--- src/rtl/mem_access_unit.sv ---
// Load/store stage: accepts one op, issues at most one data-bus request, and
// returns a writeback bundle. Misaligned accesses never reach the bus.
module mem_access_unit #(
    parameter int XLEN = 64,
    parameter int ALEN = 64,
    parameter int DSTW = 5
) (
    input  logic              clk,
    input  logic              reset,
    input  logic              in_valid,
    output logic              in_ready,
    input  logic              in_memread,
    input  logic              in_memwrite,
    input  logic [1:0]        in_size,
    input  logic              in_unsigned,
    input  logic [ALEN-1:0]   in_addr,
    input  logic [XLEN-1:0]   in_wdata,
    input  logic [XLEN-1:0]   in_result,
    input  logic [ALEN-1:0]   in_pc,
    input  logic [DSTW-1:0]   in_dst,
    input  logic              in_regwrite,
    output logic              out_valid,
    input  logic              out_ready,
    output logic [XLEN-1:0]   out_regdata,
    output logic [ALEN-1:0]   out_pc,
    output logic [DSTW-1:0]   out_dst,
    output logic              out_regwrite,
    output logic              out_misalign,
    output logic              dreq_valid,
    output logic [ALEN-1:0]   dreq_addr,
    output logic [1:0]        dreq_size,
    output logic [XLEN/8-1:0] dreq_strobe,
    output logic [XLEN-1:0]   dreq_data,
    input  logic              dresp_ok,
    input  logic [XLEN-1:0]   dresp_data
);

    localparam int NBYTES = XLEN / 8;
    localparam int OFFW   = $clog2(NBYTES);

    localparam logic [1:0] IDLE = 2'd0;
    localparam logic [1:0] BUS  = 2'd1;
    localparam logic [1:0] DONE = 2'd2;

    logic [1:0]        state;
    logic              isLoadQ, isStoreQ, unsignedQ, regwriteQ, misalignQ;
    logic [1:0]        sizeQ;
    logic [ALEN-1:0]   addrQ, pcQ;
    logic [XLEN-1:0]   wdataQ, resultQ, respQ;
    logic [DSTW-1:0]   dstQ;

    logic              inMem, inAligned;
    logic [OFFW-1:0]   laneOff;
    logic [XLEN-1:0]   shifted, loadExt, storeData;
    logic [NBYTES-1:0] sizeMask;
    logic              signBit;

    assign inMem = in_memread | in_memwrite;

    // A doubleword access is never aligned on a 32-bit datapath.
    always_comb begin
        inAligned = 1'b0;
        case (in_size)
            2'd0:    inAligned = 1'b1;
            2'd1:    inAligned = ~in_addr[0];
            2'd2:    inAligned = (in_addr[1:0] == 2'b00);
            default: inAligned = (XLEN == 64) && (in_addr[2:0] == 3'b000);
        endcase
    end

    always_ff @(posedge clk or posedge reset) begin
        if (reset) begin
            state     <= IDLE;
            isLoadQ   <= 1'b0;
            isStoreQ  <= 1'b0;
            unsignedQ <= 1'b0;
            regwriteQ <= 1'b0;
            misalignQ <= 1'b0;
            sizeQ     <= '0;
            addrQ     <= '0;
            pcQ       <= '0;
            wdataQ    <= '0;
            resultQ   <= '0;
            respQ     <= '0;
            dstQ      <= '0;
        end else begin
            case (state)
                IDLE: begin
                    if (in_valid) begin
                        isStoreQ  <= in_memwrite;
                        isLoadQ   <= in_memread & ~in_memwrite;
                        unsignedQ <= in_unsigned;
                        regwriteQ <= in_regwrite;
                        misalignQ <= inMem & ~inAligned;
                        sizeQ     <= in_size;
                        addrQ     <= in_addr;
                        pcQ       <= in_pc;
                        wdataQ    <= in_wdata;
                        resultQ   <= in_result;
                        dstQ      <= in_dst;
                        state     <= (inMem && inAligned) ? BUS : DONE;
                    end
                end
                BUS: begin
                    if (dresp_ok) begin
                        respQ <= dresp_data;
                        state <= DONE;
                    end
                end
                DONE: begin
                    if (out_ready) state <= IDLE;
                end
                default: state <= IDLE;
            endcase
        end
    end

    assign laneOff = addrQ[OFFW-1:0];
    assign shifted = respQ >> {laneOff, 3'b000};

    always_comb begin
        case (sizeQ)
            2'd0:    storeData = {NBYTES{wdataQ[7:0]}};
            2'd1:    storeData = {(NBYTES/2){wdataQ[15:0]}};
            2'd2:    storeData = {(NBYTES/4){wdataQ[31:0]}};
            default: storeData = wdataQ;
        endcase
    end

    always_comb begin
        sizeMask = '0;
        for (int i = 0; i < NBYTES; i++) sizeMask[i] = (i < (1 << sizeQ));
    end

    always_comb begin
        case (sizeQ)
            2'd0:    signBit = shifted[7];
            2'd1:    signBit = shifted[15];
            2'd2:    signBit = shifted[31];
            default: signBit = shifted[XLEN-1];
        endcase
    end

    // Bits above the access width are filled with the sign bit unless unsigned.
    always_comb begin
        loadExt = '0;
        for (int i = 0; i < XLEN; i++)
            loadExt[i] = (i < (8 << sizeQ)) ? shifted[i] : (~unsignedQ & signBit);
    end

    assign in_ready     = (state == IDLE);
    assign dreq_valid   = (state == BUS);
    assign out_valid    = (state == DONE);
    assign dreq_addr    = addrQ & ~ALEN'(NBYTES - 1);
    assign dreq_size    = sizeQ;
    assign dreq_data    = storeData;
    assign dreq_strobe  = isStoreQ ? (sizeMask << laneOff) : '0;
    assign out_regdata  = misalignQ ? '0 : (isLoadQ ? loadExt : resultQ);
    assign out_regwrite = regwriteQ & ~misalignQ;
    assign out_misalign = misalignQ;
    assign out_pc       = pcQ;
    assign out_dst      = dstQ;

endmodule

--- config.mk ---
export PLATFORM = ihp-sg13g2
export DESIGN_NAME = mem_access_unit
export DESIGN_NICKNAME = d
export VERILOG_FILES = /design/src/rtl/mem_access_unit.sv
export SDC_FILE = /design/constraint.sdc
export NUM_CORES = 1
export LEC_CHECK = 0
export BUFFER_PORTS_ARGS = -buffer_cell sg13g2_buf_2
export CAP_MARGIN = 20
export CELL_PAD_IN_SITES_DETAIL_PLACEMENT = 1
export CELL_PAD_IN_SITES_GLOBAL_PLACEMENT = 1
export CORE_MARGIN = 24
export CORE_UTILIZATION = 46
export CTS_CLUSTER_SIZE = 6
export DETAILED_ROUTE_END_ITERATION = 16
export PLACE_DENSITY = 0.88
export REMOVE_ABC_BUFFERS = 1
export SYNTH_ARGS = -nofsm -noshare
export SYNTH_HDL_FRONTEND = slang
export SYNTH_SLANG_ARGS = --single-unit
--- constraint.sdc ---
create_clock -name clk -period 18.75 [get_ports clk]
set_input_delay 3.75 -clock clk [delete_from_list [all_inputs] [get_ports clk]]
set_output_delay 3.75 -clock clk [all_outputs]
set_load 0.03 [all_outputs]
# [Word level (Yosys, flattened, before mapping)]
# Index checks and enable logic that the tools add are counted.
[word_totals] regBits=334 output_inout_bits=276 inputBits=336
[classes] n_lt_le_gt_ge=72 bitwise=10 reduce_logical=9 n_eq_ne=9 n_mux=75 shifts=4
[ops] op="less-than comparator 7 x 32 -> 1 bit (first input constant)" count=32
[ops] op="less-than comparator 6 x 32 -> 1 bit (first input constant)" count=16
[ops] op="less-than comparator 4 x 32 -> 1 bit (first input constant)" count=8
[ops] op="less-than comparator 5 x 32 -> 1 bit (first input constant)" count=8
[ops] op="one-hot mux 64 bit (3 select lines)" count=1
[ops] op="less-than comparator 3 x 32 -> 1 bit (first input constant)" count=4
[ops] op="2-to-1 mux 64 bit" count=2
[ops] op="less-than comparator 1 x 32 -> 1 bit (first input constant)" count=2
[ops] op="less-than comparator 2 x 32 -> 1 bit (first input constant)" count=2
[ops] op="2-to-1 mux 1 bit" count=64
[ops] op="right shift 64 x 6 -> 64 bit" count=1
[ops] op="<< shifter 1 x 2 -> 32 bit (first input constant)" count=1
[ops] op="<< shifter 4 x 2 -> 32 bit (first input constant)" count=1
[ops] op="zero test 2 bit" count=4
[ops] op="2-to-1 mux 2 bit" count=4
[ops] op="2-to-1 mux 8 bit" count=1
[ops] op="<< shifter 8 x 3 -> 8 bit" count=1
[ops] op="equality test 2 x 1 -> 1 bit (second input constant)" count=3
[ops] op="equality test 2 bit (second input constant)" count=3
[ops] op="one-hot mux 1 bit (3 select lines)" count=2
[ops] op="one-hot mux 2 bit (3 select lines)" count=1
[ops] op="inverter 1 bit" count=5
[ops] op="bitwise AND 1 bit" count=4
[ops] op="inequality test 2 x 1 -> 1 bit (second input constant)" count=2
[ops] op="6 further kinds" count=7

# [Logic depth before layout (Yosys ltp)]
# Gate-level depths: netlist of the first run.
[depth] depth_word=6 depth_mapped=10 ltp_nobuf=5

# [Least setup slack after synthesis of the first run]
# OpenSTA, ideal clock, no wires.
[synth_path] path_type="flip-flop to output port" from="register addrQ[1]" to="output port out_regdata[33]" path_buffers=4 t_arrival_ns=1.362 setup_slack_ns=13.638 path_stages_with_launch=10 required_ns=15.000 cell_sequence="dfrbpq_1 > buf_16 > mux2_2 > mux4_1 > and2_1 > buf_4 > nor4_2 > buf_8 > buf_16 > o21ai_1"
[synth_via] elab_chain_cells=6
[synth_lines] element="start: declaration" line="48" source="logic [ALEN-1:0] addrQ, pcQ;"
[synth_lines] element="start signal: assignment" line="96" source="addrQ <= in_addr;"
[synth_lines] element="right shift 64 x 6 -> 64 bit (*)" line="119" source="assign shifted = respQ >> {laneOff, 3'b000};"
[synth_lines] element="one-hot mux 1 bit (3 select lines)" line="136" source="case (sizeQ)"
[synth_lines] element="bitwise AND 1 bit" line="148" source="loadExt[i] = (i < (8 << sizeQ)) ? shifted[i] : (~unsignedQ & signBit);"
[synth_lines] element="2-to-1 mux 1 bit (*)" line="148"
[synth_lines] element="2-to-1 mux 64 bit (*) (2 in a row)" line="158" source="assign out_regdata = misalignQ ? '0 : (isLoadQ ? loadExt : resultQ);"
[synth_lines] element="end: declaration" line="24" source="output logic [XLEN-1:0] out_regdata,"
# Every way passes the cells marked *; elsewhere a longest branch is shown, timed or not.

# [Worst setup path in the final report of the first run]
[layout_path] from="register addrQ[0]" to="output port out_regdata[16]"
# The elaborated chain is that of the path after synthesis.

==> results of run 1 <==
## where the power goes
| group | switching [mW] | internal [mW] | total [mW] |
|---|---|---|---|
| registers | 0.181 | 1.45 | 1.63 |
| logic | 1.03 | 0.753 | 1.78 |
| clock network | 0.231 | 0.465 | 0.698 |
| total | 1.44 | 2.67 | 4.11 |
## critical path, stage by stage (launching register included)
cell      delay, ns
dfrbpq_1       0.22
buf_1          0.23
buf_1          0.29
buf_1          0.28
buf_1          0.33
buf_1          0.34
mux2_1         0.30
a22oi_1        0.13
nand3_1        0.12
o21ai_1        0.07
nor3_1         0.06
buf_2          0.12
## flip-flops by register name (all words and copies together), names as in the netlist
signal	count
addrQ	64
respQ	64
isLoadQ	1
unsignedQ	1
wdataQ	64
regwriteQ	1
state	2
out_misalign	1
out_pc	64
out_dst	5
dreq_size	2
resultQ	64
isStoreQ	1
## layout make-up
class	count	share of cell area, %
inverters	24	0.344
multi-input cells	893	32.9
clock buffers	65	7.05
repair buffers	804	17.8
tie cells	3	0.0558
flip-flops and latches	334	41.9
clock inverters	1	0.0186
## final timing paths
kind | startpoint | endpoint | slack [ns] | depth (start not counted)
max | addrQ[0] | out_regdata[16] | 12.15 | 11
min | resultQ[53] | resultQ[53] | 0.30 | 2
max reg2reg | state[0] | out_pc[5] | 16.39 | 9
min reg2reg | resultQ[53] | resultQ[53] | 0.30 | 2
max in group asynchronous | reset | wdataQ[6] | 13.30 | 9
min in group asynchronous | reset | addrQ[25] | 3.77 | 2
## placed cells by master (no fill, tap or decap)
master      n
a21oi_2     1
nand2_1    64
mux4_1     39
a21oi_1    63
nor2_1     42
and2_1     12
buf_8       9
a21o_1      5
tielo       3
inv_2       3
nand2b_1   19
or2_1      18
nand3_1    16
buf_2     608
inv_1      22
buf_1     196
dfrbpq_1  334
a22oi_1    28
nor3_1     26
buf_16     56
a221oi_1    1
nand3b_1   18
nor2b_1    12
mux2_1    399
o21ai_1   127
nor4_2      1
mux2_2      1
nor4_1      1
## per-stage QoR
stage	setup slack (ns)	hold slack (ns)	utilization, %	area, µm²	std cells
after global placement	12.62	0.294	54.0	36300	2058
after CTS	12.14	0.304	58.1	39000	2124
after detailed placement	12.56	0.295	54.0	36300	2058
after floorplan	9.17	0.279	-	29300	1254
after global routing	11.92	0.311	58.1	39000	2124
final	12.15	0.302	58.1	39000	2124
## cell families after synthesis
logic type | share of synthesized area [%]
flops | 51.9
mux | 27.7
compound gates | 6.72
buf+inv | 7.40
other cells | 0.0230
simple gates | 6.23
## routing by layer
layer | vias to the layer above | routed length, µm | GRT usage, %
Metal3 | 433 | 40100 | 18.7
Metal5 | - | 18 | 0
Metal2 | 7138 | 51100 | 31.9
Metal1 | 6755 | - | -
Metal4 | 4 | 3980 | 0.686
==> impl_metrics.json, run 1 <==
{
  "yosysWarningCount": 1,
  "firstDrtPassIters": 5,
  "synth_area_per_cell_um2": 21.2,
  "dp_hpwl_mm": 77.3,
  "io_buffers": 608,
  "die_h_um": 310,
  "ys_types": 29,
  "fmax_mhz": 151,
  "cp_data_required_time_ns": 15.00,
  "synth_top_area_cell": "dfrbpq_1",
  "drive_gt1_share_pct": 32.0,
  "synth_ff_type": "dfrbpq_1",
  "cts.sinks": 334,
  "synthMostInstantiatedCell": "mux2_1",
  "p_leak_nw": 1870,
  "synth-seq-cells": 334,
  "drt_iter0_markers": 953,
  "via_count": 14330,
  "finalWirelength_mm": 95.2,
  "setup.worst_path.end_class": "primary output",
  "grt_max_degree": 9,
  "min_period_ns": 6.60,
  "clk_latency_ns": 0.35,
  "grt_pass1_wl_mm": 134,
  "area_growth_syn_to_layout_pct": 23.8,
  "timing_hold_violations_final": 0,
  "crit_fanout": 8,
  "hold_buffers": 0,
  "gp_congestion": 0.607,
  "startpoint_type": "flop",
  "regArea_mm2": 0.0164,
  "rsz0062_at_grt": "no",
  "drt_drc_violations_left": 0,
  "cap_violations": 0,
  "grt.overflow.total": 0,
  "synth_area_mm2": 0.0315,
  "criticalPathCategory": "flop to primary output",
  "core_area_mm2": 0.0672,
  "tightest_slew_ns": 0.727,
  "initial_core_util_pct": 46.9,
  "fp.dieW_um": 310,
  "cts_resized": 0,
  "syn_inst": 1486,
  "fin_nets": 2461,
  "hold_path_class": "flop to flop",
  "htree_levels": 3,
  "vdd_drop_max_v": 0.00150,
  "synth_top_area_share_pct": 51.9,
  "grt_pass1_vias": 15103,
  "n_fill_cell": 4107,
  "cts_buffers": 65,
  "power.total_mw": 4.11,
  "rows": 68,
  "slew_violations": 0,
  "nWellTaps": 0,
  "ioPinCount": 612,
  "dieArea_mm2": 0.0960,
  "path_clk_slew_ns": 0.03,
  "netlist_top_cells_count": "399 x mux2_1, 334 x dfrbpq_1, 150 x buf_1, 127 x o21ai_1, 64 x nand2_1",
  "slew_headroom_pct": 71.0,
  "timing.setup.tns_ns": 0,
  "ant_nets": 0,
  "track_usage_pct": 12.5,
  "clk_path_buf_depth": 3,
  "skew_ns": 0.0155,
  "drv_fanout": 0,
  "run_status": "completed",
  "wl_per_cell_um": 44.8,
  "powerDensity_mw_per_mm2": 105,
  "ys_seq_area_share_pct": 51.9,
  "fin_crit_sh_pct": 35.2,
  "synth_area_leaders": "dfrbpq_1 52%, mux2_1 23%, mux4_1 4.7%, o21ai_1 3.7%, buf_1 3.5%",
  "cts_root_buf": "buf_8",
  "diodes": 0,
  "antenna_found_initial": 1,
  "viasPerCell": 6.75,
  "cts_tree": "built",
  "cts_setup_buffers": 0,
  "multi_input_area_mm2": 0.0128,
  "crit_arrival_ns": 2.85,
  "setup_viol": 0
}
No activity file was read; power rests on OpenSTA's default activity.
==> run 2, diff against run 1 <==
--- a/config.mk
+++ b/config.mk
@@ -10,10 +10,10 @@
 export CELL_PAD_IN_SITES_DETAIL_PLACEMENT = 1
 export CELL_PAD_IN_SITES_GLOBAL_PLACEMENT = 1
 export CORE_MARGIN = 24
-export CORE_UTILIZATION = 46
+export CORE_UTILIZATION = 42
 export CTS_CLUSTER_SIZE = 6
 export DETAILED_ROUTE_END_ITERATION = 16
-export PLACE_DENSITY = 0.88
+export PLACE_DENSITY = 0.81
 export REMOVE_ABC_BUFFERS = 1
 export SYNTH_ARGS = -nofsm -noshare
 export SYNTH_HDL_FRONTEND = slang
==> constraint.sdc (replaced) <==
create_clock -name clk -period 6.5 [get_ports clk]
set_input_delay 1.3 -clock clk [delete_from_list [all_inputs] [get_ports clk]]
set_output_delay 1.3 -clock clk [all_outputs]
set_load 0.03 [all_outputs]
==> run 2 against run 1 <==
  * Die area grew 8.0%
  * Register-to-register slack lost 12 ns
  * Worst hold slack lost 0.0014 ns
  * Critical path depth is the same
  * Sequential cell count is the same
  * Routed wire length grew 1.7%
  * Clock skew shrank 0.0038 ns
  * Clock-buffer cell count is the same
  * Critical path type unchanged
  * Critical endpoint is now out_regdata[9]
  * Largest cell class unchanged
==> impl_metrics.json, run 2 (synthesis results as in run 1) <==
{
  "powerDensity_mw_per_mm2": 304,
  "drv_fanout": 0,
  "crit_chain": "buf_1 -> buf_1 -> buf_1 -> buf_1 -> buf_1 -> mux2_1 -> a22oi_1 -> o21ai_1 -> nand2_1 -> a21oi_1 -> buf_2",
  "setup.worst_path.end_class": "primary output",
  "die_h_um": 322,
  "viasPerCell": 6.61,
  "cts.sinks": 334,
  "clk_path_buf_depth": 3,
  "cts_tree": "built",
  "timing_hold_violations_final": 0,
  "drt_drc_violations_left": 0,
  "criticalPathCategory": "flop to primary output",
  "path_clk_slew_ns": 0.02,
  "top_layer": "Metal5",
  "startpoint_type": "flop",
  "cts_setup_buffers": 0,
  "max_stage_delay_ns": 0.29,
  "fin_area_mm2": 0.0391,
  "final_cell_mix": "608 x buf_2, 399 x mux2_1, 334 x dfrbpq_1, 201 x buf_1, 127 x o21ai_1",
  "dieArea_mm2": 0.104,
  "grt_pass1_wl_mm": 135,
  "hold_buffers": 0,
  "tightest_slew_ns": 1.03,
  "ioPinCount": 612,
  "htree_levels": 3,
  "p_leak_nw": 2260,
  "core_area_mm2": 0.0734,
  "skew_ns": 0.0117,
  "clk_latency_ns": 0.36,
  "cp_common_cell": "buf_1",
  "dp_hpwl_mm": 78.9,
  "rows": 71,
  "cp_data_required_time_ns": 5.20,
  "whs_path_depth": 2,
  "fmax_mhz": 247,
  "timing.setup.tns_ns": 0,
  "track_usage_pct": 11.8,
  "area_growth_syn_to_layout_pct": 23.9,
  "cts_buffers": 65,
  "grt_pass1_vias": 15367,
  "drive_gt1_share_pct": 31.9,
  "gp_congestion": 0.617,
  "fin_crit_sh_pct": 62.3,
  "post_dp_cell_area_mm2": 0.0363,
  "critPathLaunch": "addrQ[1]",
  "rsz0062_at_grt": "no",
  "finalWirelength_mm": 96.8,
  "wl_metal2_mm": 52.0,
  "critical_path.top_delay_family": "buffers and inverters",
  "via_count": 14066,
  "min_period_ns": 4.05,
  "drt_iter0_markers": 898,
  "slew_violations": 0,
  "initial_core_util_pct": 42.9,
  "cp_slowest_cell": "buf_1",
  "crit_arrival_ns": 2.75,
  "wl_per_cell_um": 45.5,
  "fp.dieW_um": 322,
  "antenna_found_initial": 0,
  "wl_metal3_mm": 41.9,
  "slew_headroom_pct": 58.9,
  "cts_root_buf": "buf_8",
  "cts_resized": 0,
  "reg2reg_slack_ns": 4.47,
  "path_depth": 11,
  "vdd_drop_max_v": 0.00567,
  "grt.overflow.total": 0,
  "worstRegToRegCells": 8,
  "fin_nets": 2466,
  "ant_nets": 0,
  "crit_fanout": 8,
  "io_buffers": 608,
  "min_from": "resultQ[46]",
  "critical_path_buf_inv_count": 6,
  "firstDrtPassIters": 5,
  "grt_max_degree": 9,
  "run_status": "completed",
  "cap_violations": 0,
  "hold_path_class": "flop to flop",
  "wl_metal4_mm": 2.85,
  "diodes": 0,
  "final_common_cell": "buf_2",
  "r2r-start": "state[0]",
  "nWellTaps": 0,
  "setup_viol": 0
}
## run 2: changes by cell type in the layout (fill, tap and decap cells not counted), sizes merged
cell and delta:
buf +5
## run 2: path summary, 6_finish.rpt
path / endpoint
min in group asynchronous: out_pc[48]
max reg2reg: wdataQ[26]
max: out_regdata[9]
min reg2reg: resultQ[46]
min: resultQ[46]
max in group asynchronous: respQ[22]
## run 2: through the flow
step | instances | hold slack [ns] | total power [mW] | utilization, % | setup slack (ns)
after floorplan | 1254 | 0.279 | 8.59 | - | -0.635
final | 2129 | 0.300 | 11.9 | 53.2 | 2.45
after detailed placement | 2063 | 0.301 | 9.84 | 49.5 | 2.85
after global placement | 2063 | 0.294 | 9.73 | 49.5 | 2.96
after global routing | 2129 | 0.320 | 12.4 | 53.2 | 2.22
after CTS | 2129 | 0.309 | 11.9 | 53.2 | 2.45
## run 2: worst min-delay path, cell delays in order (launching register included)
cell and delay (ns):
dfrbpq_1 0.17, inv_1 0.04, o21ai_1 0.06
## run 2: cell type report
cell class              instances  area [µm²]
clock buffers                  65        2750
clock inverters                 1        7.26
fillers                      4573       34300
inverters                      24         134
multi-input cells             893       12800
flip-flops and latches        334       16400
tie cells                       3        21.8
repair buffers                809        6970
## run 2: power breakdown
part | internal [mW] | total, mW | switching, mW
registers | 4.19 | 4.71 | 0.518
clock network | 1.34 | 2.01 | 0.666
logic | 2.18 | 5.15 | 2.97
total | 7.71 | 11.9 | 4.16
## run 2: metal layers
| metal | global-route usage, % | vias up |
|---|---|---|
| Metal1 | - | 6755 |
| Metal2 | 29.8 | 6949 |
| Metal3 | 18.3 | 359 |
| Metal4 | 0.324 | 3 |
| Metal5 | 0 | - |
==> run 3, diff against run 2 <==
--- a/config.mk
+++ b/config.mk
@@ -10,10 +10,10 @@
 export CELL_PAD_IN_SITES_DETAIL_PLACEMENT = 1
 export CELL_PAD_IN_SITES_GLOBAL_PLACEMENT = 1
 export CORE_MARGIN = 24
-export CORE_UTILIZATION = 42
+export CORE_UTILIZATION = 38
 export CTS_CLUSTER_SIZE = 6
 export DETAILED_ROUTE_END_ITERATION = 16
-export PLACE_DENSITY = 0.81
+export PLACE_DENSITY = 0.77
 export REMOVE_ABC_BUFFERS = 1
 export SYNTH_ARGS = -nofsm -noshare
 export SYNTH_HDL_FRONTEND = slang
==> constraint.sdc (replaced) <==
create_clock -name clk -period 3.7 [get_ports clk]
set_input_delay 0.74 -clock clk [delete_from_list [all_inputs] [get_ports clk]]
set_output_delay 0.74 -clock clk [all_outputs]
set_load 0.03 [all_outputs]
==> run 3 against run 2 <==
  * Sequential power increased by 76%
  * Sequential cell count unchanged
  * Largest cell class unchanged
  * Core utilization is 5.1 points lower
  * Critical path type unchanged
  * Via count shrank 0.83%
  * Clock power grew 86%
  * Clock skew decreased by 0.0033 ns
  * Critical path depth decreased by 2
  * Highest routed layer unchanged
  * Critical endpoint is now out_regdata[34]
  * Total power rose by 77%
  * Sequential share of layout area shrank 0.27 points
  * Combinational power is 75% higher
  * Die area grew 8.9%
==> impl_metrics.json, run 3 (synthesis results as in run 1) <==
{
  "startpoint_type": "flop",
  "cts_setup_buffers": 0,
  "grt_pass1_wl_mm": 136,
  "path_depth": 9,
  "final_common_cell": "buf_2",
  "ant_nets": 0,
  "wl_metal2_mm": 52.7,
  "cp_data_required_time_ns": 2.96,
  "skew_ns": 0.00833,
  "critPathLaunch": "addrQ[1]",
  "run_status": "completed",
  "antenna_found_initial": 0,
  "io_buffers": 608,
  "via_count": 13949,
  "fp.dieW_um": 336,
  "initial_core_util_pct": 38.6,
  "track_usage_pct": 11.0,
  "fin_nets": 2472,
  "whs_path_depth": 2,
  "ioPinCount": 612,
  "cts_root_buf": "buf_16",
  "critical_path_buf_inv_count": 4,
  "timing_hold_violations_final": 0,
  "final_cell_mix": "610 x buf_2, 399 x mux2_1, 334 x dfrbpq_1, 204 x buf_1, 127 x o21ai_1",
  "setup_viol": 0,
  "powerDensity_mw_per_mm2": 535,
  "cts_resized": 0,
  "cts_buffers": 65,
  "rsz0062_at_grt": "no",
  "grt_max_degree": 9,
  "dp_hpwl_mm": 81.6,
  "setup.worst_path.end_class": "primary output",
  "fmax_mhz": 311,
  "drt_drc_violations_left": 0,
  "grt.overflow.total": 0,
  "firstDrtPassIters": 5,
  "final_util_pct": 48.2,
  "grt_pass1_vias": 15143,
  "drt_iter0_markers": 754,
  "cts_tree": "built",
  "crit_fanout": 8,
  "die_h_um": 336,
  "clk_latency_ns": 0.29,
  "path_clk_slew_ns": 0.02,
  "drive_gt1_share_pct": 31.9,
  "hold_path_class": "flop to flop",
  "cp_common_cell": "buf_1",
  "slew_violations": 0,
  "p_leak_nw": 2770,
  "setup_slack_ns": 0.481,
  "tightest_slew_ns": 0.606,
  "clk_path_buf_depth": 3,
  "hold_buffers": 0,
  "worstRegToRegCells": 7,
  "min_period_ns": 3.22,
  "fin_crit_sh_pct": 87.0,
  "wl_per_cell_um": 46.0,
  "vdd_drop_max_v": 0.00965,
  "drv_fanout": 0,
  "dieArea_mm2": 0.113,
  "r2r-start": "state[1]",
  "core_area_mm2": 0.0816,
  "slew_headroom_pct": 75.8,
  "criticalPathCategory": "flop to primary output",
  "max_stage_delay_ns": 0.42,
  "wl_metal4_mm": 3.22,
  "cp_slowest_cell": "nor4_2",
  "htree_levels": 3,
  "diodes": 0,
  "cts.sinks": 334,
  "gp_congestion": 0.627,
  "crit_chain": "buf_1 -> mux2_2 -> mux4_1 -> and2_1 -> nor4_2 -> buf_4 -> buf_1 -> o21ai_1 -> buf_2",
  "crit_arrival_ns": 2.48,
  "rows": 75,
  "wl_metal3_mm": 42.2,
  "cap_violations": 0,
  "critical_path.top_delay_family": "buffers and inverters",
  "place_ws_ns": 0.824,
  "nWellTaps": 0,
  "area_growth_syn_to_layout_pct": 24.7,
  "min_from": "resultQ[55]",
  "power.total_mw": 21.1,
  "viasPerCell": 6.53,
  "finalWirelength_mm": 98.2
}
==> run 3: cell count changes in the layout (fill, tap and decap cells not counted) <==
| cell | change |
|---|---|
| buf_16 | +9 |
| buf_1 | +3 |
| buf_8 | -9 |
| buf_4 | +1 |
| buf_2 | +2 |
==> run 3: through the flow <==
stage | hold WS [ns] | cells | TNS (ns) | area [µm²]
after floorplan | 0.279 | 1254 | -1416.51 | 29300
after global placement | 0.291 | 2069 | 0 | 36400
after detailed placement | 0.296 | 2069 | 0 | 36400
after CTS | 0.304 | 2135 | 0 | 39300
after global routing | 0.309 | 2135 | 0 | 39300
final | 0.301 | 2135 | 0 | 39300
==> run 3: metal layers <==
| layer | share of wire (%) | vias up | global-route usage (%) |
|---|---|---|---|
| Metal1 | - | 6764 | - |
| Metal2 | 54 | 6879 | 27.8 |
| Metal3 | 43 | 304 | 16.9 |
| Metal4 | 3.3 | 2 | 0.464 |
| Metal5 | 0.13 | - | 0.0548 |
==> run 3: power breakdown <==
group | switching [mW] | internal (mW)
registers | 0.911 | 7.36
clock network | 1.19 | 2.55
logic | 5.20 | 3.84
total | 7.30 | 13.8
==> run 3: path summary, 6_finish.rpt <==
path	endpoint	slack, ns
worst min-delay path	resultQ[55]	0.30
worst min register to register	resultQ[55]	0.30
max in group asynchronous	addrQ[30]	1.76
worst max register to register	resultQ[22]	1.82
min in group asynchronous	resultQ[33]	0.94
worst max-delay path	out_regdata[34]	0.48
==> run 3: area by class of cell <==
class                           count  area, µm²
Inverter                           24        134
Sequential cell                   334      16400
Clock buffer                       65       2950
Clock inverter                      1       7.26
Timing Repair Buffer              815       7030
Tie cell                            3       21.8
Multi-Input combinational cell    893      12800
Fill cell                        5201      42300
==> run 3: worst register-to-register path, delay by kind of cell (launching register included) <==
family,cells,stage delay (ns)
flops,1,0.22
simple gates,2,0.40
buf+inv,4,0.94
mux,1,0.19
